File: config.mk
export PLATFORM = ihp-sg13g2
export DESIGN_NAME = freq_meter
export DESIGN_NICKNAME = d
export VERILOG_FILES = /design/src/rtl/freq_meter_pkg.sv /design/src/rtl/bcd_digit.sv /design/src/rtl/freq_meter.sv
export SDC_FILE = /design/constraint.sdc
export NUM_CORES = 1
export LEC_CHECK = 0
export ABC_AREA = 0
export BUFFER_PORTS_ARGS = -buffer_cell sg13g2_buf_2
export CORE_MARGIN = 20
export CORE_UTILIZATION = 45
export CTS_BUF_LIST = sg13g2_buf_16
export CTS_CLUSTER_DIAMETER = 80
export DETAILED_ROUTE_END_ITERATION = 10
export PLACE_DENSITY = 0.68
export SKIP_CTS_REPAIR_TIMING = 1
export SLEW_MARGIN = 30
export SYNTH_ARGS = -nofsm -noshare
export SYNTH_HDL_FRONTEND = slang
export SYNTH_HIERARCHICAL = 1
export SYNTH_SLANG_ARGS = --single-unit
export TNS_END_PERCENT = 30
File: constraint.sdc
create_clock -name sysclk -period 3.2 [get_ports sysclk]
set_input_delay 0.64 -clock sysclk [delete_from_list [all_inputs] [get_ports sysclk]]
set_output_delay 0.64 -clock sysclk [all_outputs]
set_load 0.02 [all_outputs]
File: src/rtl/freq_meter_pkg.sv
// Shared constants, types and helpers for the frequency meter.
// Digit width, decade limit, default gate length and FSM states.
package freq_meter_pkg;

  localparam int BCD_W = 4;
  localparam logic [BCD_W-1:0] DIGIT_MAX = 4'd9;

  // One second at a 50 MHz system clock
  localparam int DEF_GATE_CYCLES = 50_000_000;

  typedef enum logic {
    RESET_ST,
    RUN
  } state_t;

  function automatic logic [BCD_W-1:0] bcd_inc(
    input logic [BCD_W-1:0] d
  );
    return (d == DIGIT_MAX) ? '0 : d + 4'd1;
  endfunction

endpackage

File: src/rtl/bcd_digit.sv
// One decade of the edge counter.
// Wraps 9 -> 0 with carry; holds when the whole count is saturated.
module bcd_digit
  import freq_meter_pkg::*;
(
  input  logic             sysclk,
  input  logic             reset,
  input  logic             inc,
  input  logic             clr,
  input  logic             sat,
  output logic [BCD_W-1:0] q,
  output logic             carry_out
);

  always_ff @(posedge sysclk) begin
    if (reset || clr) begin
      q <= '0;
    end else if (inc && !sat) begin
      q <= bcd_inc(q);
    end
  end

  assign carry_out = inc && (q == DIGIT_MAX);

endmodule

File: src/rtl/freq_meter.sv
// Gated rising-edge counter for an asynchronous input.
// Result is latched as BCD at every window close.
module freq_meter
  import freq_meter_pkg::*;
#(
  parameter int GATE_CYCLES = DEF_GATE_CYCLES,
  parameter int DIGITS      = 5,
  parameter int SYNC_STAGES = 2
) (
  input  logic                    sysclk,
  input  logic                    reset,
  input  logic                    sigin,
  input  logic                    hold,
  output logic [BCD_W*DIGITS-1:0] freq_bcd,
  output logic                    overflow,
  output logic                    valid,
  output logic                    gate_active
);

  localparam int GW = $clog2(GATE_CYCLES);
  localparam logic [GW-1:0] LAST = GW'(GATE_CYCLES - 1);

  state_t state;
  state_t state_nxt;

  logic [SYNC_STAGES-1:0] sync_q;
  logic                   edge_q;
  logic                   rise;

  logic [GW-1:0] gate_cnt;
  logic          run;
  logic          close;
  logic          inc;

  logic [BCD_W*DIGITS-1:0] count;
  logic [BCD_W*DIGITS-1:0] count_plus;
  logic [BCD_W*DIGITS-1:0] result;
  logic [DIGITS:0]         carry;
  logic [DIGITS-1:0]       is_nine;
  logic                    all_nine;
  logic                    ovf_flag;

  always_ff @(posedge sysclk) begin
    if (reset) begin
      state <= RESET_ST;
    end else begin
      state <= state_nxt;
    end
  end

  always_comb begin
    state_nxt = state;
    unique case (state)
      RESET_ST: state_nxt = RUN;
      RUN:      state_nxt = RUN;
      default:  state_nxt = RESET_ST;
    endcase
  end

  assign run         = (state == RUN);
  assign gate_active = run;

  always_ff @(posedge sysclk) begin
    if (reset) begin
      sync_q <= '0;
      edge_q <= 1'b0;
    end else begin
      sync_q <= {sync_q[SYNC_STAGES-2:0], sigin};
      edge_q <= sync_q[SYNC_STAGES-1];
    end
  end

  assign rise = sync_q[SYNC_STAGES-1] & ~edge_q;

  always_ff @(posedge sysclk) begin
    if (reset) begin
      gate_cnt <= '0;
    end else if (run) begin
      gate_cnt <= close ? '0 : gate_cnt + GW'(1);
    end
  end

  assign close = run && (gate_cnt == LAST);
  assign inc   = rise && run;

  assign carry[0] = inc;
  assign all_nine = &is_nine;

  for (genvar i = 0; i < DIGITS; i++) begin : g_dig
    bcd_digit u_dig (
      .sysclk    (sysclk),
      .reset     (reset),
      .inc       (carry[i]),
      .clr       (close),
      .sat       (all_nine),
      .q         (count[i*BCD_W +: BCD_W]),
      .carry_out (carry[i+1])
    );

    assign is_nine[i] = (count[i*BCD_W +: BCD_W] == DIGIT_MAX);

    assign count_plus[i*BCD_W +: BCD_W] = carry[i]
      ? bcd_inc(count[i*BCD_W +: BCD_W])
      : count[i*BCD_W +: BCD_W];
  end

  // A carry out of the top digit is exactly an edge arriving at all-9s
  assign result = carry[DIGITS] ? count : count_plus;

  always_ff @(posedge sysclk) begin
    if (reset || close) begin
      ovf_flag <= 1'b0;
    end else if (carry[DIGITS]) begin
      ovf_flag <= 1'b1;
    end
  end

  always_ff @(posedge sysclk) begin
    if (reset) begin
      freq_bcd <= '0;
      overflow <= 1'b0;
      valid    <= 1'b0;
    end else begin
      valid <= close && !hold;
      if (close && !hold) begin
        freq_bcd <= result;
        overflow <= ovf_flag | carry[DIGITS];
      end
    end
  end

endmodule
==> results.cfg, run 1 <==
[status]
status = finished with violations
violations = max-fanout violations

[routing]
drc = 0
via_per_inst = 5.556
routed_wirelength_um = 11730
vias = 3328
drt_iter0_drc = 118
postRouteAntennaNets = 0
drtPass1Iterations = 4
wl_per_cell_um = 19.58

[power]
clkPwrFrac_pct = 45.9
combPwrFrac_pct = 1.4
intPower_w = 0.002024
power-per-cell-area_mw_per_mm2 = 264.2
switching_share_pct = 14.59
seqPwrFrac_pct = 52.6
vdd_drop_max_mv = 2.060
power_leakage_nw = 480.8
p_sw_w = 0.0003458

[synthesis]
synth_area_leaders = dfrbpq_1 (48%), nor2_1 (6.3%), a21oi_1 (5.1%), xnor2_1 (5.1%), nor2b_1 (3.5%)
synth.avg_cell_area_um2 = 15.66
synth_top_area_share_pct = 48.06
synthCells = 475
synth_cell_types = 32
synth_comb_area_leader = simple AND/OR/NAND/NOR gates
yosys_register_bits = 73
synth-simple-area-share_pct = 29.99
synth_xor_area_share_pct = 7.413
ys_seq_area_share_pct = 48.06
yosysTopAreaCell = dfrbpq_1
muxShareOfSynthArea_pct = 0.2438
synth_compound_area_share_pct = 9.704
mappedNetlistArea_mm2 = 0.007441
ys_warn_count = 8

[sta]
period_needed_ns = 2.446
worst_slew_pin_slew_ns = 0.5984
timing.slew.headroom_pct = 76.13
drv_fanout = 1
rsz0062_at_grt = false
finalMaxSlewViolations = 0
fmax_mhz = 408.8
hold_viol = 0
setup_viol = 0
min_period_over_period_pct = 76.44
fin_tns_setup_ns = 0
finalWorstSetupSlack_ns = 0.7540
fin_worst_skew_ns = 0.01155

[hold_path]
hp-class = flop to flop

[global_route]
antenna_found_initial = 0
grt_usage_pct = 5.883
grt_remaining_overflow = 0
grt_max_degree = 17
grt_pass1_wl_um = 19430
grt_pass1_vias = 3362

[finish]
antenna_cells = 0
most-common-layout-cells = dfrbpq_1 (73), tiehi (73), nor2_1 (65)
fill_cells = 893
nets = 598
multi_input_area_mm2 = 0.003524
syn_to_final_growth_pct = 20.56
seqCellArea_mm2 = 0.003576
drive_gt1_share_pct = 9.015
finish.utilization_pct = 56.11

[die]
die_h_um = 168.6
nWellTaps = 0
ios = 27
die_area_mm2 = 0.02842
core-area_mm2 = 0.01599
placementRows = 33
die_width_um = 168.6
start_util_pct = 46.54

[placed_design]
dp_hpwl_um = 8930
place_congestion = 0.4851
portBuffers = 26
pre_cts_ws_ns = 0.7650

[clocking]
clk_pin_slew_worst_paths_ns = 0.02
cts_buffers = 17
cts_sinks = 73
cts_tree = done
clk_path_buf_depth = 2
cts_max_level = 4
clk_latency_ns = 0.22
root_buffer = buf_16

[flow_run]
cap_violations = 0

[setup_path]
crit_type = flop to flop
cp.arrival_ns = 2.54
critPathLaunchType = flop
crit_path_end_kind = flop
path_max_fanout = 7
cp.required_ns = 3.30
==> metal layers <==
metal | part of all wire (%) | vias up | GRT usage (%) | wire, um
Metal5 | 0.17 | - | 0 | 20
Metal4 | 1.7 | 2 | 0.06426 | 205
Metal3 | 46 | 43 | 9.835 | 5401
Metal1 | - | 1833 | - | -
Metal2 | 52 | 1450 | 14.12 | 6103
==> through the flow <==
step	hold WS, ns	total power [W]	area [um^2]	std cells
floorplan	0.2464	0.001283	7927	542
global placement	0.2549	0.001290	8161	575
detailed placement	0.2530	0.001291	8161	575
CTS	0.2656	0.002385	8970	599
global route	0.2785	0.002428	8970	599
finish	0.2615	0.002370	8970	599
==> synthesized netlist by cell type (all sizes together) <==
master	n
and3	2
nor2b	29
nor3	29
and2	3
xor2	12
or4	1
nand2b	17
nand4	17
o21ai	25
inv	25
buf	15
nand2	32
and4	7
nand3	11
a221oi	1
xnor2	26
nor2	65
a22oi	2
a21o	5
or2	9
nor4	7
mux2	1
dfrbpq	73
nand3b	12
tiehi	6
a21oi	43
==> worst paths after layout <==
path               start           end  depth (start not counted)  slack [ns]
min reg2reg    sync_q[0]     sync_q[1]                          1        0.26
min            sync_q[0]     sync_q[1]                          1        0.26
max          gate_active  freq_bcd[11]                         13        0.75
max reg2reg  gate_active  freq_bcd[11]                         13        0.75
==> cells by family (layout without fill, tap and decap cells) <==
kind of cell / after synthesis / in the layout
AOI/OAI and AO/OA: 76 / 76
xor gates and xnor gates: 38 / 38
other: 6 / 73
DFF: 73 / 73
buffers and inverters: 40 / 97
muxes: 1 / 1
and+or+nand+nor: 241 / 241
==> power groups by stage <==
stage / clock, W / combinational (W) / sequential, W
2_1_floorplan: 0 / 0.0000258 / 0.00126
3_3_place_gp: 0 / 0.0000328 / 0.00126
3_5_place_dp: 0 / 0.0000333 / 0.00126
4_1_cts: 0.00110 / 0.0000335 / 0.00125
5_1_grt: 0.00114 / 0.0000400 / 0.00125
6_report: 0.00109 / 0.0000343 / 0.00125
==> flip-flops by register name, indices dropped and copies added, names as in the netlist <==
register	cells
valid	1
overflow	1
ovf_flag	1
g_dig.u_dig/q	20
freq_bcd	20
edge_q	1
gate_cnt	26
sync_q	2
gate_active	1
==> worst max-delay path, stage by stage, from the launching register on <==
cell and delay (ns):
dfrbpq_1 0.18, nand3b_1 0.15, inv_1 0.09, and4_1 0.23, and4_1 0.24, and4_1 0.24, and4_1 0.24, and4_1 0.27
buf_1 0.17, nand3b_1 0.15, nor3_1 0.06, o21ai_1 0.12, a21o_1 0.14, a21oi_1 0.05
==> layout make-up <==
| type | instances | share of cell area (%) |
|---|---|---|
| clock buffers | 17 | 8.596 |
| clock inverters | 7 | 0.4248 |
| inverters | 25 | 1.517 |
| multi-input cells | 356 | 39.28 |
| flip-flops and latches | 73 | 39.87 |
| tie cells | 73 | 5.906 |
| repair buffers | 48 | 4.409 |
No activity file was read; power rests on OpenSTA's default activity.
==> run 2, diff against run 1 <==
- clock period: 3.2 -> 2.4 ns (I/O delays scaled with it)
==> results.cfg, run 2 (same netlist as run 1, synthesis figures left out) <==
[power]
power-per-cell-area_mw_per_mm2 = 350.6
vdd_drop_max_mv = 4.429
combPwrFrac_pct = 1.4
seqPwrFrac_pct = 52.7
power_leakage_nw = 473.6
clkPwrFrac_pct = 45.8
intPower_w = 0.002699
switching_share_pct = 14.50
p_sw_w = 0.0004578

[sta]
period_needed_ns = 2.227
worst_slew_pin_slew_ns = 0.6625
hold_viol = 0
fin_worst_skew_ns = 0.006343
fmax_mhz = 449.1
setup_viol = 0
drv_fanout = 1
rsz0062_at_grt = false
finalMaxSlewViolations = 0
fin_tns_setup_ns = 0
min_period_over_period_pct = 92.77
timing.slew.headroom_pct = 73.58

[setup_path]
path_max_fanout = 8
cp.required_ns = 2.48
critPathLaunchType = flop
crit_type = flop to flop
crit_path_end_kind = flop
cp.arrival_ns = 2.31

[finish]
antenna_cells = 0
most-common-layout-cells = dfrbpq_1 (73), tiehi (73), nor2_1 (65)
drive_gt1_share_pct = 9.453
largest-register = gate_cnt
reg_top3 = gate_cnt (26), freq_bcd (20), g_dig.u_dig/q (20)
largest_register_ffs = 26
nets = 602
syn_to_final_growth_pct = 21.02
fin_area_mm2 = 0.009005

[hold_path]
hp-class = flop to flop

[clocking]
clk_path_buf_depth = 2
cts_tree = done
cts_sinks = 73
root_buffer = buf_16
cts_max_level = 4
clk_pin_slew_worst_paths_ns = 0.02
clk_latency_ns = 0.21
cts_buffers = 17

[die]
placementRows = 33
start_util_pct = 46.54
core-area_mm2 = 0.01599
die_h_um = 168.6
ios = 27
die_area_mm2 = 0.02842
die_width_um = 168.6
nWellTaps = 0

[flow_run]
cap_violations = 0

[routing]
drtPass1Iterations = 4
drc = 0
postRouteAntennaNets = 0
drt_iter0_drc = 132
vias = 3379
via_per_inst = 5.604
wl_per_cell_um = 19.90
routed_wirelength_um = 12000

[placed_design]
place_congestion = 0.4817
portBuffers = 26
placed_area_mm2 = 0.008190
dp_hpwl_um = 9098

[status]
violations = max-fanout violations
status = finished with violations

[global_route]
grt_remaining_overflow = 0
grt_usage_pct = 6.012
antenna_found_initial = 0
grt_pass1_vias = 3470
grt_pass1_wl_um = 20040
grt_max_degree = 17
## run 2: metal layers
layer | up-vias | GRT usage, % | wire length [um]
Metal1 | 1843 | - | -
Metal2 | 1496 | 14.60 | 6210
Metal3 | 40 | 9.969 | 5556
Metal4 | 0 | 0 | 232
Metal5 | - | 0 | 0
## run 2: final timing paths
path | start | end | slack (ns) | depth (start not counted)
setup / recovery | gate_active | freq_bcd[15] | 0.17 | 13
hold reg to reg | sync_q[0] | sync_q[1] | 0.26 | 1
setup reg to reg | gate_active | freq_bcd[15] | 0.17 | 13
hold / removal | sync_q[0] | sync_q[1] | 0.26 | 1
## run 2: stage by stage
stage                     setup slack, ns  cells  util [%]  hold WS (ns)  total power, W
after detailed placement           0.1032    579     51.23        0.2484        0.001721
after global routing             0.006511    603     56.33        0.2677        0.003235
after floorplan                    0.1668    542         -        0.2464        0.001710
final                              0.1735    603     56.33        0.2557        0.003157
after global placement             0.2128    579     51.23        0.2506        0.001720
after CTS                         0.09857    603     56.29        0.2584        0.003181
## run 2: area by class of cell
class	instances	area, um^2
clock buffer	17	771.1
clock inverter	7	38.10
fill	900	6982
inverter	25	136.1
multi-input combinational	356	3527
sequential	73	3576
tie	73	529.8
timing repair buffer	52	426.4
## run 2: critical path, cell delays in order (launching register included)
cell	delay (ns)
dfrbpq_1	0.18
nand3b_1	0.15
inv_1	0.09
and4_1	0.19
and4_2	0.23
and4_2	0.23
and4_1	0.24
and4_1	0.20
buf_2	0.13
nand3b_1	0.14
nor3_1	0.06
o21ai_1	0.09
a21o_1	0.12
a21oi_1	0.06
## run 2: power groups by stage
stage                     registers, W  clock network, W  logic [W]
after floorplan                0.00168                 0  0.0000344
after global placement         0.00168                 0  0.0000440
after detailed placement       0.00168                 0  0.0000443
after CTS                      0.00166           0.00147  0.0000445
after global routing           0.00166           0.00152  0.0000533
final                          0.00166           0.00145  0.0000458
==> run 3, diff against run 2 <==
- CELL_PAD_IN_SITES_DETAIL_PLACEMENT: unset -> 0
- CELL_PAD_IN_SITES_GLOBAL_PLACEMENT: unset -> 2
- CORE_UTILIZATION: 45 -> 41
- PLACE_DENSITY: 0.68 -> 0.86
==> results.cfg, run 3 (same netlist as run 1, synthesis figures left out) <==
[sta]
rsz0062_at_grt = false
worst_slew_pin_slew_ns = 0.6063
drv_fanout = 1
setup_viol = 0
hold_viol = 0
min_period_over_period_pct = 91.63
period_needed_ns = 2.199
holdWs_ns = 0.2644
finalMaxSlewViolations = 0
fmax_mhz = 454.7
timing.slew.headroom_pct = 75.82
fin_worst_skew_ns = 0.009088
fin_tns_setup_ns = 0

[power]
power_leakage_nw = 549.8
power_w = 0.003170
vdd_drop_max_mv = 6.413
power-per-cell-area_mw_per_mm2 = 351.4

[finish]
largest-register = gate_cnt
multi_input_area_mm2 = 0.003527
reg_top3 = gate_cnt (26), freq_bcd (20), g_dig.u_dig/q (20)
largest_register_ffs = 26
antenna_cells = 0
nets = 604
finish.utilization_pct = 52.23
seqCellArea_mm2 = 0.003576
fill_cells = 1030
syn_to_final_growth_pct = 21.24
drive_gt1_share_pct = 9.587
most-common-layout-cells = dfrbpq_1 (73), tiehi (73), nor2_1 (65)

[setup_path]
critPathLaunchType = flop
cp.required_ns = 2.49
crit_top_cell = and4_1
path_max_fanout = 5
crit_slowest_cell = and4_1
cp.arrival_ns = 2.29
slowest_delay_ns = 0.23
path_cells = nand3b_1 > inv_1 > and4_2 > and4_2 > and4_1 > and4_1 > and4_1 > buf_1 > nor3_1 > a21o_1 > a221oi_1 > nor3_2
crit_path_end_kind = flop
crit_type = flop to flop
r2r_slack_ns = 0.20

[routing]
drt_iter0_drc = 98
drtPass1Iterations = 4
routed_wirelength_um = 12480
wl_per_cell_um = 20.63
metal3_length_um = 6028
metal4_length_um = 136
postRouteAntennaNets = 0
via_per_inst = 5.481
wl_metal2_um = 6318
routed.top_layer = Metal4
vias = 3316
drc = 0

[global_route]
grt_remaining_overflow = 0
antenna_found_initial = 0
grt_pass1_wl_um = 20660
grt_pass1_vias = 3517
grt_max_degree = 17
grt_usage_pct = 5.779

[die]
nWellTaps = 0
die_width_um = 174.7
placementRows = 34
die_area_mm2 = 0.03053
core-area_mm2 = 0.01727
die_h_um = 174.7
ios = 27
start_util_pct = 43.08

[clocking]
root_buffer = buf_16
clk_pin_slew_worst_paths_ns = 0.02
cts_max_level = 4
clk_path_buf_depth = 2
cts_tree = done
cts_sinks = 73
cts_buffers = 17
clk_latency_ns = 0.21

[status]
status = finished with violations
violations = max-fanout violations

[flow_run]
cap_violations = 0

[placed_design]
portBuffers = 26
dp_hpwl_um = 9505
place_congestion = 0.4899

[hold_path]
hp-class = flop to flop
run 3: cell count changes in the layout (fill, tap and decap cells not counted), sizes merged:
cell  before  now
buf       69   71
run 3: final timing paths:
| path | startpoint | to | cells past startpoint |
|---|---|---|---|
| setup / recovery | edge_q | freq_bcd[3] | 12 |
| hold / removal | sync_q[0] | sync_q[1] | 1 |
| setup reg to reg | edge_q | freq_bcd[3] | 12 |
| hold reg to reg | sync_q[0] | sync_q[1] | 1 |
run 3: report_power, final:
| part | total, W | switching [W] | internal (W) |
|---|---|---|---|
| combinational | 0.0000465 | 0.0000345 | 0.0000120 |
| clock | 0.00146 | 0.000430 | 0.00103 |
| sequential | 0.00166 | 0.00000525 | 0.00166 |
run 3: worst max-delay path: cells and delay by family (launching register included):
| family | cells | cell delay [ns] |
|---|---|---|
| simple gates | 8 | 1.40 |
| flops | 1 | 0.16 |
| buf+inv | 2 | 0.21 |
| compound gates | 2 | 0.30 |
run 3: area by class of cell:
| cell class | instances | share of cell area, % |
|---|---|---|
| inverter | 25 | 1.508 |
| clock buffer | 17 | 8.548 |
| clock inverter | 7 | 0.4224 |
| sequential | 73 | 39.64 |
| multi-input combinational | 356 | 39.10 |
| timing repair buffer | 54 | 4.907 |
| tie | 73 | 5.873 |
run 3: metrics by stage:
step	cell area, um^2	instances	setup WS (ns)
after floorplan	7927	542	0.1668
after global placement	8199	580	0.1856
after detailed placement	8199	580	0.1369
after CTS	9009	604	0.1063
after global routing	9021	605	0.02644
final	9021	605	0.2008
run 3: metal layers:
metal / vias to the layer above / global-route usage [%]
Metal5: - / 0
Metal4: 0 / 0
Metal3: 36 / 9.985
Metal2: 1434 / 13.51
Metal1: 1846 / -
